## src/rtl/secd_preload_pkg.sv

```systemverilog
// Shared constants and types for the SBA preload sequencer and its DMI issuer.
// Latency: n/a (definitions only).
// Backpressure: n/a (definitions only).
package secd_preload_pkg;

    // Debug-module register addresses on the DMI bus.
    localparam logic [6:0] DMI_DATA0      = 7'h04;
    localparam logic [6:0] DMI_DMCONTROL  = 7'h10;
    localparam logic [6:0] DMI_DMSTATUS   = 7'h11;
    localparam logic [6:0] DMI_COMMAND    = 7'h17;
    localparam logic [6:0] DMI_SBCS       = 7'h38;
    localparam logic [6:0] DMI_SBADDRESS0 = 7'h39;
    localparam logic [6:0] DMI_SBDATA0    = 7'h3C;

    typedef enum logic [1:0] {
        DMI_OP_NOP   = 2'd0,
        DMI_OP_READ  = 2'd1,
        DMI_OP_WRITE = 2'd2
    } dmi_op_e;

    // SBCS / DMStatus field positions.
    localparam int SBCS_SBBUSY_BIT     = 21;
    localparam int SBCS_SBERROR_LSB    = 12;
    localparam int SBCS_SBERROR_MSB    = 14;
    localparam int DMSTATUS_HALTED_BIT = 8;

    // sbaccess=2 (32-bit), sbautoincrement=1.
    localparam logic [31:0] SBCS_CFG_VAL    = 32'h0005_0000;
    // Access register: aarsize=2, transfer, write, regno=DPC.
    localparam logic [31:0] CMD_WRITE_DPC   = 32'h0023_07B1;
    localparam logic [31:0] DMCTL_ACTIVE    = 32'h0000_0001;
    localparam logic [31:0] DMCTL_HALTREQ   = 32'h8000_0001;
    localparam logic [31:0] DMCTL_RESUMEREQ = 32'h4000_0001;

    typedef enum logic [2:0] {
        ERR_NONE    = 3'd0,
        ERR_SBERROR = 3'd1,
        ERR_TIMEOUT = 3'd2,
        ERR_DMI     = 3'd3
    } err_code_e;

    typedef enum logic [3:0] {
        ST_IDLE, ST_INIT, ST_POLL_SB, ST_CFG, ST_ADDR, ST_WAIT_WORD, ST_DATA,
        ST_W_D0, ST_W_HALT, ST_POLL_HALT, ST_W_CLR, ST_W_CMD, ST_W_RES,
        ST_W_END, ST_FIN, ST_ERR
    } state_e;

    typedef enum logic [1:0] {
        X_IDLE, X_REQ, X_RSP
    } xact_state_e;

endpackage

```

## src/rtl/secd_dmi_xact.sv

```systemverilog
// Issues one DMI transaction at a time and reports its outcome.
// Latency: request 1 cycle after req_i, done_o 1 cycle after the response beat.
// Backpressure: request held stable until dmi_req_ready_i; waits indefinitely for the response.
module secd_dmi_xact
    import secd_preload_pkg::*;
#(
    parameter int DmiAddrWidth = 7
) (
    input  logic                    clk_i,
    input  logic                    rst_ni,
    input  logic                    req_i,
    input  logic [DmiAddrWidth-1:0] addr_i,
    input  dmi_op_e                 op_i,
    input  logic [31:0]             data_i,
    output logic                    done_o,
    output logic                    err_o,
    output logic [31:0]             rdata_o,
    output logic                    dmi_req_valid_o,
    input  logic                    dmi_req_ready_i,
    output logic [DmiAddrWidth-1:0] dmi_req_addr_o,
    output logic [1:0]              dmi_req_op_o,
    output logic [31:0]             dmi_req_data_o,
    input  logic                    dmi_resp_valid_i,
    output logic                    dmi_resp_ready_o,
    input  logic [31:0]             dmi_resp_data_i,
    input  logic [1:0]              dmi_resp_resp_i
);

    xact_state_e             state_q, state_d;
    logic [DmiAddrWidth-1:0] addr_q;
    dmi_op_e                 op_q;
    logic [31:0]             data_q;
    logic                    done_q, err_q;
    logic [31:0]             rdata_q;
    logic                    resp_beat;

    assign resp_beat = (state_q == X_RSP) && dmi_resp_valid_i;

    // Next state: accept when idle, move on at the request and response handshakes.
    always_comb begin
        state_d = state_q;
        case (state_q)
            X_IDLE:  if (req_i)            state_d = X_REQ;
            X_REQ:   if (dmi_req_ready_i)  state_d = X_RSP;
            X_RSP:   if (dmi_resp_valid_i) state_d = X_IDLE;
            default:                       state_d = X_IDLE;
        endcase
    end

    // State register, request latch and response capture.
    always_ff @(posedge clk_i or negedge rst_ni) begin
        if (!rst_ni) begin
            state_q <= X_IDLE;
            addr_q  <= '0;
            op_q    <= DMI_OP_NOP;
            data_q  <= '0;
            done_q  <= 1'b0;
            err_q   <= 1'b0;
            rdata_q <= '0;
        end else begin
            state_q <= state_d;
            if (state_q == X_IDLE && req_i) begin
                addr_q <= addr_i;
                op_q   <= op_i;
                data_q <= data_i;
            end
            done_q <= resp_beat;
            if (resp_beat) begin
                err_q   <= (dmi_resp_resp_i != 2'b00);
                rdata_q <= dmi_resp_data_i;
            end
        end
    end

    assign dmi_req_valid_o  = (state_q == X_REQ);
    assign dmi_resp_ready_o = (state_q == X_RSP);
    assign dmi_req_addr_o   = addr_q;
    assign dmi_req_op_o     = op_q;
    assign dmi_req_data_o   = data_q;
    assign done_o           = done_q;
    assign err_o            = err_q;
    assign rdata_o          = rdata_q;

endmodule

```

## src/rtl/secd_sba_preload_ctrl.sv

```systemverilog
// Sequences DMI accesses to preload memory over SBA, then optionally halts/sets DPC/resumes.
// Latency: several DMI round trips per word (write SBData0 plus SBCS polls).
// Backpressure: word stream stalls without limit; DMI request/response handshakes stall the FSM.
module secd_sba_preload_ctrl
    import secd_preload_pkg::*;
#(
    parameter int PollTimeout  = 1024,
    parameter int AddrWidth    = 32,
    parameter int DmiAddrWidth = 7
) (
    input  logic                    clk_i,
    input  logic                    rst_ni,
    input  logic                    start_i,
    input  logic [AddrWidth-1:0]    base_addr_i,
    input  logic                    wake_i,
    input  logic [AddrWidth-1:0]    pc_i,
    input  logic                    word_valid_i,
    output logic                    word_ready_o,
    input  logic [31:0]             word_data_i,
    input  logic                    word_last_i,
    output logic                    busy_o,
    output logic                    done_o,
    output logic                    error_o,
    output logic [2:0]              err_code_o,
    output logic                    dmi_req_valid_o,
    input  logic                    dmi_req_ready_i,
    output logic [DmiAddrWidth-1:0] dmi_req_addr_o,
    output logic [1:0]              dmi_req_op_o,
    output logic [31:0]             dmi_req_data_o,
    input  logic                    dmi_resp_valid_i,
    output logic                    dmi_resp_ready_o,
    input  logic [31:0]             dmi_resp_data_i,
    input  logic [1:0]              dmi_resp_resp_i
);

    localparam int CntW = $clog2(PollTimeout + 1);

    state_e                 state_q, state_d, ret_q, ret_d;
    logic                   issued_q, issued_d;
    logic [CntW-1:0]        poll_cnt_q, poll_cnt_d, poll_next;
    logic [AddrWidth-1:0]   base_q, base_d, pc_q, pc_d;
    logic                   wake_q, wake_d, last_q, last_d, error_q, error_d;
    logic [31:0]            word_q, word_d;
    err_code_e              err_code_q, err_code_d;

    logic                    x_req, x_done, x_err, xact_st;
    logic [6:0]              reg_addr;
    dmi_op_e                 x_op;
    logic [31:0]             x_data, x_rdata;
    logic                    unused_rdata;

    assign unused_rdata = ^x_rdata;
    assign poll_next    = poll_cnt_q + 1'b1;

    secd_dmi_xact #(.DmiAddrWidth(DmiAddrWidth)) u_xact (
        .clk_i            (clk_i),
        .rst_ni           (rst_ni),
        .req_i            (x_req),
        .addr_i           (DmiAddrWidth'(reg_addr)),
        .op_i             (x_op),
        .data_i           (x_data),
        .done_o           (x_done),
        .err_o            (x_err),
        .rdata_o          (x_rdata),
        .dmi_req_valid_o  (dmi_req_valid_o),
        .dmi_req_ready_i  (dmi_req_ready_i),
        .dmi_req_addr_o   (dmi_req_addr_o),
        .dmi_req_op_o     (dmi_req_op_o),
        .dmi_req_data_o   (dmi_req_data_o),
        .dmi_resp_valid_i (dmi_resp_valid_i),
        .dmi_resp_ready_o (dmi_resp_ready_o),
        .dmi_resp_data_i  (dmi_resp_data_i),
        .dmi_resp_resp_i  (dmi_resp_resp_i)
    );

    // Next state: each transactional state issues once, then branches on the outcome.
    always_comb begin
        state_d    = state_q;
        ret_d      = ret_q;
        issued_d   = issued_q;
        poll_cnt_d = poll_cnt_q;
        base_d     = base_q;
        pc_d       = pc_q;
        wake_d     = wake_q;
        word_d     = word_q;
        last_d     = last_q;
        error_d    = error_q;
        err_code_d = err_code_q;
        x_req      = 1'b0;
        x_op       = DMI_OP_WRITE;
        reg_addr   = DMI_DMCONTROL;
        x_data     = DMCTL_ACTIVE;
        xact_st    = 1'b1;

        case (state_q)
            ST_INIT, ST_W_CLR, ST_W_END: begin reg_addr = DMI_DMCONTROL;  x_data = DMCTL_ACTIVE;    end
            ST_POLL_SB:   begin reg_addr = DMI_SBCS;       x_op = DMI_OP_READ; x_data = '0; end
            ST_CFG:       begin reg_addr = DMI_SBCS;       x_data = SBCS_CFG_VAL;           end
            ST_ADDR:      begin reg_addr = DMI_SBADDRESS0; x_data = 32'(base_q);            end
            ST_DATA:      begin reg_addr = DMI_SBDATA0;    x_data = word_q;                 end
            ST_W_D0:      begin reg_addr = DMI_DATA0;      x_data = 32'(pc_q);              end
            ST_W_HALT:    begin reg_addr = DMI_DMCONTROL;  x_data = DMCTL_HALTREQ;          end
            ST_POLL_HALT: begin reg_addr = DMI_DMSTATUS;   x_op = DMI_OP_READ; x_data = '0; end
            ST_W_CMD:     begin reg_addr = DMI_COMMAND;    x_data = CMD_WRITE_DPC;          end
            ST_W_RES:     begin reg_addr = DMI_DMCONTROL;  x_data = DMCTL_RESUMEREQ;        end
            default:      xact_st = 1'b0;
        endcase

        if (xact_st) begin
            if (!issued_q) begin
                x_req    = 1'b1;
                issued_d = 1'b1;
            end else if (x_done) begin
                issued_d = 1'b0;
                if (x_err) begin
                    state_d    = ST_ERR;
                    err_code_d = ERR_DMI;
                end else begin
                    case (state_q)
                        ST_INIT: begin state_d = ST_POLL_SB; ret_d = ST_CFG;       poll_cnt_d = '0; end
                        ST_CFG:  begin state_d = ST_POLL_SB; ret_d = ST_ADDR;      poll_cnt_d = '0; end
                        ST_ADDR, ST_DATA:
                                 begin state_d = ST_POLL_SB; ret_d = ST_WAIT_WORD; poll_cnt_d = '0; end
                        ST_POLL_SB: begin
                            poll_cnt_d = poll_next;
                            if (!x_rdata[SBCS_SBBUSY_BIT]) begin
                                if (x_rdata[SBCS_SBERROR_MSB:SBCS_SBERROR_LSB] != 3'b000) begin
                                    state_d    = ST_ERR;
                                    err_code_d = ERR_SBERROR;
                                end else if (ret_q == ST_WAIT_WORD && last_q) begin
                                    state_d = wake_q ? ST_W_D0 : ST_FIN;
                                end else begin
                                    state_d = ret_q;
                                end
                            end else if (poll_next >= CntW'(PollTimeout)) begin
                                state_d    = ST_ERR;
                                err_code_d = ERR_TIMEOUT;
                            end
                        end
                        ST_W_D0:   state_d = ST_W_HALT;
                        ST_W_HALT: begin state_d = ST_POLL_HALT; poll_cnt_d = '0; end
                        ST_POLL_HALT: begin
                            poll_cnt_d = poll_next;
                            if (x_rdata[DMSTATUS_HALTED_BIT]) begin
                                state_d = ST_W_CLR;
                            end else if (poll_next >= CntW'(PollTimeout)) begin
                                state_d    = ST_ERR;
                                err_code_d = ERR_TIMEOUT;
                            end
                        end
                        ST_W_CLR: state_d = ST_W_CMD;
                        ST_W_CMD: state_d = ST_W_RES;
                        ST_W_RES: state_d = ST_W_END;
                        ST_W_END: state_d = ST_FIN;
                        default:  state_d = ST_ERR;
                    endcase
                end
            end
        end else begin
            case (state_q)
                ST_IDLE: if (start_i) begin
                    base_d     = base_addr_i;
                    pc_d       = pc_i;
                    wake_d     = wake_i;
                    last_d     = 1'b0;
                    error_d    = 1'b0;
                    err_code_d = ERR_NONE;
                    state_d    = ST_INIT;
                end
                // Ready is held while waiting, so each word sees exactly one accepting cycle.
                ST_WAIT_WORD: if (word_valid_i) begin
                    word_d  = word_data_i;
                    last_d  = word_last_i;
                    state_d = ST_DATA;
                end
                default: state_d = ST_IDLE;
            endcase
        end

        if (state_d == ST_ERR && state_q != ST_ERR) error_d = 1'b1;
    end

    // Sequencer state and job context registers.
    always_ff @(posedge clk_i or negedge rst_ni) begin
        if (!rst_ni) begin
            state_q    <= ST_IDLE;
            ret_q      <= ST_IDLE;
            issued_q   <= 1'b0;
            poll_cnt_q <= '0;
            base_q     <= '0;
            pc_q       <= '0;
            wake_q     <= 1'b0;
            word_q     <= '0;
            last_q     <= 1'b0;
            error_q    <= 1'b0;
            err_code_q <= ERR_NONE;
        end else begin
            state_q    <= state_d;
            ret_q      <= ret_d;
            issued_q   <= issued_d;
            poll_cnt_q <= poll_cnt_d;
            base_q     <= base_d;
            pc_q       <= pc_d;
            wake_q     <= wake_d;
            word_q     <= word_d;
            last_q     <= last_d;
            error_q    <= error_d;
            err_code_q <= err_code_d;
        end
    end

    assign busy_o       = (state_q != ST_IDLE);
    assign done_o       = (state_q == ST_FIN) || (state_q == ST_ERR);
    assign word_ready_o = (state_q == ST_WAIT_WORD);
    assign error_o      = error_q;
    assign err_code_o   = err_code_q;

endmodule

```

## config.mk

```make
export PLATFORM = asap7
export DESIGN_NAME = secd_sba_preload_ctrl
export DESIGN_NICKNAME = d
export VERILOG_FILES = /design/src/rtl/secd_preload_pkg.sv /design/src/rtl/secd_dmi_xact.sv /design/src/rtl/secd_sba_preload_ctrl.sv
export SDC_FILE = /design/constraint.sdc
export NUM_CORES = 1
export LEC_CHECK = 0
export ABC_AREA = 0
export BUFFER_PORTS_ARGS = -buffer_cell BUFx2_ASAP7_75t_R
export CORE_ASPECT_RATIO = 1.5
export CORE_MARGIN = 1.5
export CORE_UTILIZATION = 59
export CORNER = WC
export DETAILED_ROUTE_END_ITERATION = 12
export GPL_TIMING_DRIVEN = 0
export PLACE_DENSITY_LB_ADDON = 0.12
export SLEW_MARGIN = 10
export SYNTH_ARGS = -nofsm -noshare
export SYNTH_HDL_FRONTEND = slang
export SYNTH_SLANG_ARGS = --single-unit
export TNS_END_PERCENT = 10
```

## constraint.sdc

```tcl
# times in ps, capacitances in fF
create_clock -name clk_i -period 1300 [get_ports clk_i]
set_clock_uncertainty 10 [all_clocks]
set_input_delay 260 -clock clk_i [delete_from_list [all_inputs] [get_ports clk_i]]
set_output_delay 260 -clock clk_i [all_outputs]
set_load 2 [all_outputs]
```

==> flow_metrics.tcl, run 1 <==
set metrics [dict create \
    outcome "finished, final reports clean" \
    setup_tns_ps 0 \
    regToRegSetupSlack_ps 736 \
    power.share.sequential_pct 39.9 \
    swShare_pct 35.8 \
    p_leak_uw 1.44 \
    cts_hold_buf 0 \
    path_buf_inv 4 \
    via_per_inst 7.00 \
    grt_use_total_pct 11.7 \
    final_layout_size_suffix_gt1_share_pct 32.3 \
    critPathLaunch "state_q[2]" \
    cpMostUsedCell "BUFx2" \
    cts-root-buf "BUFx4" \
    max_stage_delay_ps 91 \
    wl_m3_um 1490 \
    clk_latency_ps 126 \
    grt_pass1_vias 8306 \
    drtAntennaViolNets 0 \
    reg2reg_depth 6 \
    min_period_ps 709 \
    r2r_end "poll_cnt_q[8]" \
    wl_per_cell_um 2.25 \
    hpwlAfterDp_um 2180 \
    rr_startpoint "u_xact.err_o" \
    syn_inst 784 \
    p_sw_uw 207 \
    synth_top_cell_area_share_pct 53.2 \
    yosys_warnings 1 \
    synth_area_leaders "DFFASRHQNx1 53%, AO21x1 8.5%, NOR2x1 7.5%, AOI21x1 3.9%, OA22x2 3.5%" \
    netlist_top_cells_count "169 x DFFASRHQNx1, 117 x AO21x1, 104 x NOR2x1" \
    setup_ws_ps 591 \
    final_nets 1270 \
    grt_pass1_wl_um 4360 \
    hold_viol 0 \
    maxSlewViolCount 0 \
    hold_path.class "register to register" \
    clkSlewWorstSetupHoldPaths_ps 24 \
    worst_path_max_delay_cell "DFFASRHQNx1" \
    rsz0062_at_grt "no" \
    internal_power_uw 371 \
    cts_tree "done" \
    drcViolationCount 0 \
    pwr-share-clk_pct 17.6 \
    maxCapViolCount 0 \
    fin_crit_sh_pct 54.5 \
    worst_slew_pin_slew_ps 109 \
    wl_m2_um 862 \
    arrival_ps 439 \
    vias 8913 \
    hold_start "err_code_o[2]" \
    synth.most_common_cell "DFFASRHQNx1" \
    yosysTopAreaCell "DFFASRHQNx1" \
    place.gp.congestion 0.577 \
    wl_m4_um 328 \
    grt_overflow 0 \
    initial_core_util_pct 60.1 \
    critPathTopFamily "buffers and inverters" \
    core_area_um2 201 \
    end_kind "output port" \
    numPortBuffers 159 \
    synthArstFlopShare_pct 100 \
    dieWidth_um 14.7 \
    cp_data_required_time_ps 1030 \
    synth.cell_area_um2 121 \
    cts_setup_buffers 0 \
    ys.flop_type "DFFASRHQNx1" \
    syn_avg_cell_area_um2 0.154 \
    postCtsResizedCells 0 \
    criticalPathCategory "register to output port" \
    synth-seq-area-share_pct 53.2 \
    clock-sinks 169 \
    grt_max_degree 67 \
    wirelength_um 2860 \
    drt_iter0_drc 262 \
    ys_ff_latch 169 \
    drt_first_pass_iters 4 \
    cp_max_fo 10 \
    slew_headroom_pct 65.9 \
    combPwrFrac_pct 42.5 \
    path_cells "BUFx4f, INVx1, AND4x1, BUFx2, BUFx2" \
    cts_buffers 17 \
    clock.fmax_ghz 1.41 \
    startpoint_type "register" \
    dp_worst_setup_slack_ps 699 \
    antenna_cells 0 \
    area_growth_pct 23.9 \
    ctsLongestPathBuffers 2 \
    dieArea_um2 301 \
    setup_violations 0 \
    row_count 64 \
    ys_types 38 \
    cellPowerDensity_nw_per_um2 3880 \
    htree_levels 4 \
    ir_worst_vdd_mv 1.38 \
    min_path_cells 1 \
    min_to "err_code_o[2]" \
    io_pins 188 \
    die_y_um 20.5 \
]
cell usage in the layout, fill, tap and decap left out, types with 24 or more instances in the layout:
| cell type | synthesis | layout |
|---|---|---|
| AND3x1 | 26 | 26 |
| AO21x1 | 117 | 117 |
| AOI21x1 | 40 | 40 |
| BUFx2 | 52 | 212 |
| DFFASRHQNx1 | 169 | 169 |
| INVx1 | 63 | 63 |
| NAND2x1 | 24 | 24 |
| NOR2x1 | 104 | 104 |
| OA211x2 | 27 | 27 |
| OA21x2 | 27 | 27 |
| OA22x2 | 29 | 29 |
| TIEHIx1 | 1 | 169 |
layout make-up:
| cell class | count | area, um^2 |
|---|---|---|
| clock inverter | 8 | 0.714 |
| multi-input combinational | 495 | 49.5 |
| clock buffer | 24 | 4.45 |
| fill | 1045 | 51.3 |
| tap | 128 | 3.73 |
| timing repair buffer | 161 | 12.6 |
| sequential | 169 | 64.1 |
| inverter | 63 | 2.76 |
| tie | 170 | 7.44 |
| buffer | 55 | 4.08 |
sequential cells by signal, summed over array words and instances (netlist names):
signal,flops
base_q,32
err_code_o,3
error_o,1
issued_q,1
last_q,1
pc_q,32
poll_cnt_q,11
ret_q,3
state_q,4
u_xact.dmi_req_addr_o,5
u_xact.dmi_req_data_o,32
u_xact.dmi_req_op_o,2
u_xact.done_o,1
u_xact.err_o,1
u_xact.rdata_o,5
u_xact.state_q,2
wake_q,1
word_q,32
per-layer routing:
metal  vias up  share of wire, %  track usage [%]
M1        3211                 -                -
M2        4862                30             24.2
M3         712                52             25.2
M4         128                11             2.89
M5           0               6.1             4.55
M6           0                 0                0
M7           -                 0                0
per-stage QoR:
step,power (uW),hold slack [ps],util [%],area [um^2],std cells
after detailed placement,477,72.3,71.9,144,1241
after global placement,474,71.3,71.4,143,1239
after CTS,579,72.6,74.4,149,1273
after floorplan,423,67.9,-,128,952
after global routing,598,74.4,74.4,149,1273
final,580,71.8,74.4,149,1273
worst max path at each step:
stage | end | cells past startpoint
2_1_floorplan | err_code_o[0] | 7
3_3_place_gp | u_xact.rdata_o[12] | 1
3_5_place_dp | err_code_o[0] | 8
4_1_cts | word_ready_o | 5
5_1_grt | word_ready_o | 5
6_report | word_ready_o | 5
logic make-up (layout without fill, tap and decap cells):
group	count (synthesis)	in the layout	share of synthesized area (%)
xor gates and xnor gates	3	3	0.399
other	2	170	0.0726
buffers and inverters	118	311	5.67
and+or+nand+nor	223	223	16.6
DFF	169	169	53.2
AOI/OAI and AO/OA	269	269	24.1
worst register-to-register path: stages (launching register included):
cell and delay [ps]:
DFFASRHQNx1 120, INVx1 66, OR5x1 103, OR2x2 56
OR5x1 91, XOR2x2 61, AND2x4 27
power groups by stage:
stage          combinational [uW]  sequential, uW  clock, uW
6_report                      246             231        102
2_1_floorplan                 196             227          0
3_3_place_gp                  241             233          0
5_1_grt                       258             234        106
3_5_place_dp                  244             233          0
4_1_cts                       245             231        102
No activity file was read; power rests on OpenSTA's default activity.
==> inputs of run 2 (changes only) <==
Settings changed: CORE_UTILIZATION 59 to 56.
Clock period 1300 ps to 660 ps, I/O delays scaled along.
==> flow_metrics.tcl, run 2 (same netlist as run 1, synthesis figures left out) <==
set metrics [dict create \
    outcome "finished, final reports clean" \
    slew_headroom_pct 61.0 \
    path_buf_inv 4 \
    drtAntennaViolNets 0 \
    p_total_uw 1140 \
    row_count 66 \
    startpoint_type "register" \
    end_kind "output port" \
    reg2reg_depth 6 \
    maxCapViolCount 0 \
    htree_levels 4 \
    grt_overflow 0 \
    dieArea_um2 314 \
    arrival_ps 443 \
    core_area_um2 213 \
    cts_tree "done" \
    critPathTopFamily "buffers and inverters" \
    cpMostUsedCell "BUFx2" \
    r2r_end "poll_cnt_q[8]" \
    hpwlAfterDp_um 2230 \
    via_per_inst 6.99 \
    cp_max_fo 10 \
    postCtsResizedCells 0 \
    final_common_cell "BUFx2" \
    dieWidth_um 15.0 \
    wirelength_um 2930 \
    max_stage_delay_ps 91 \
    place.gp.congestion 0.561 \
    hold_viol 0 \
    clock.fmax_ghz 1.71 \
    cellPowerDensity_nw_per_um2 7630 \
    fin_cells 1278 \
    setup_violations 0 \
    drcViolationCount 0 \
    ir_worst_vdd_mv 2.74 \
    final_layout_size_suffix_gt1_share_pct 32.4 \
    ctsLongestPathBuffers 2 \
    numPortBuffers 159 \
    io_pins 188 \
    wl_per_cell_um 2.30 \
    area_growth_pct 24.2 \
    cts_buffers 17 \
    rr_startpoint "u_xact.err_o" \
    clock-sinks 169 \
    hold_path.class "input port to asynchronous set/reset pin" \
    path_cells "BUFx4f, INVx1, AND4x1, BUFx2, BUFx2" \
    setup_tns_ps 0 \
    cts-root-buf "BUFx4" \
    placed_cells 1245 \
    fin_crit_sh_pct 88.6 \
    min_period_ps 585 \
    worst_path_max_delay_cell "DFFASRHQNx1" \
    antenna_cells 0 \
    drt_first_pass_iters 4 \
    cp_data_required_time_ps 518 \
    final_util_pct 70.4 \
    grt_pass1_wl_um 4470 \
    grt_pass1_vias 8389 \
    regToRegSetupSlack_ps 96 \
    worst_slew_pin_slew_ps 125 \
    drt_iter0_drc 308 \
    maxSlewViolCount 0 \
    criticalPathCategory "register to output port" \
    p_leak_uw 1.44 \
    die_y_um 21.0 \
    clk_latency_ps 127 \
    grt_max_degree 67 \
    rsz0062_at_grt "no" \
    clkSlewWorstSetupHoldPaths_ps 25 \
    vias 8933 \
    final_nets 1271 \
    grt_use_total_pct 11.3 \
    final_cell_mix "211 x BUFx2, 169 x DFFASRHQNx1, 169 x TIEHIx1" \
    initial_core_util_pct 56.7 \
]
## run 2: changes by cell type in the layout (fill, tap and decap cells not counted), sizes merged
cell     change
INV          +2
BUF          -2
CKINVDC      +1
## run 2: per-layer routing
layer | up-vias | routed length [um] | global-route usage [%]
M1 | 3213 | - | -
M2 | 4881 | 890 | 22.7
M3 | 712 | 1570 | 25.3
M4 | 127 | 315 | 3.04
M5 | 0 | 162 | 4.28
M6 | 0 | 0 | 0
M7 | - | 0 | 0
## run 2: stage by stage
step | hold WS [ps] | cell area (um^2) | setup WS [ps]
2_1_floorplan | 67.9 | 128 | 138
3_3_place_gp | 70.9 | 143 | -15.4
6_report | 22.2 | 150 | 75.2
5_1_grt | 15.9 | 150 | 57.2
4_1_cts | 21.3 | 150 | 75.6
3_5_place_dp | 71.3 | 144 | 105
## run 2: power breakdown
| part | switching (uW) | total [uW] | leakage (uW) | internal [uW] |
|---|---|---|---|---|
| Clock | 92.8 | 202 | 0.102 | 109 |
| Sequential | 77.9 | 456 | 0.386 | 378 |
| Combinational | 244 | 485 | 0.949 | 240 |
| Total | 414 | 1140 | 1.44 | 727 |
## run 2: worst reg2reg max path, delay by kind of cell (launching register included)
family,cells,stage delay (ps)
and+or+nand+nor,4,274
DFF,1,124
buffers and inverters,1,65
xor gates and xnor gates,1,60
## run 2: worst max path at each step
stage	start	cells past startpoint	to
2_1_floorplan	state_q[3]	7	poll_cnt_q[8]
3_3_place_gp	rst_ni	1	u_xact.rdata_o[8]
3_5_place_dp	u_xact.err_o	6	poll_cnt_q[8]
4_1_cts	state_q[2]	5	word_ready_o
5_1_grt	state_q[2]	5	word_ready_o
6_report	state_q[2]	5	word_ready_o
## run 2: cell type report
cell class                      count  area [um^2]
Sequential cell                   169         64.1
Fill cell                        1192         63.0
Multi-Input combinational cell    495         49.5
Timing Repair Buffer              162         12.6
Tie cell                          170         7.44
Clock buffer                       21         4.13
Buffer                             55         4.08
Tap cell                          132         3.85
Inverter                           63         2.76
Clock inverter                     11         1.24
## run 2: what timing repair did
item                      in CTS  in global routing
hold buffers                   1                  0
hold endpoints to repair       3                  0
setup buffers                  0                  0
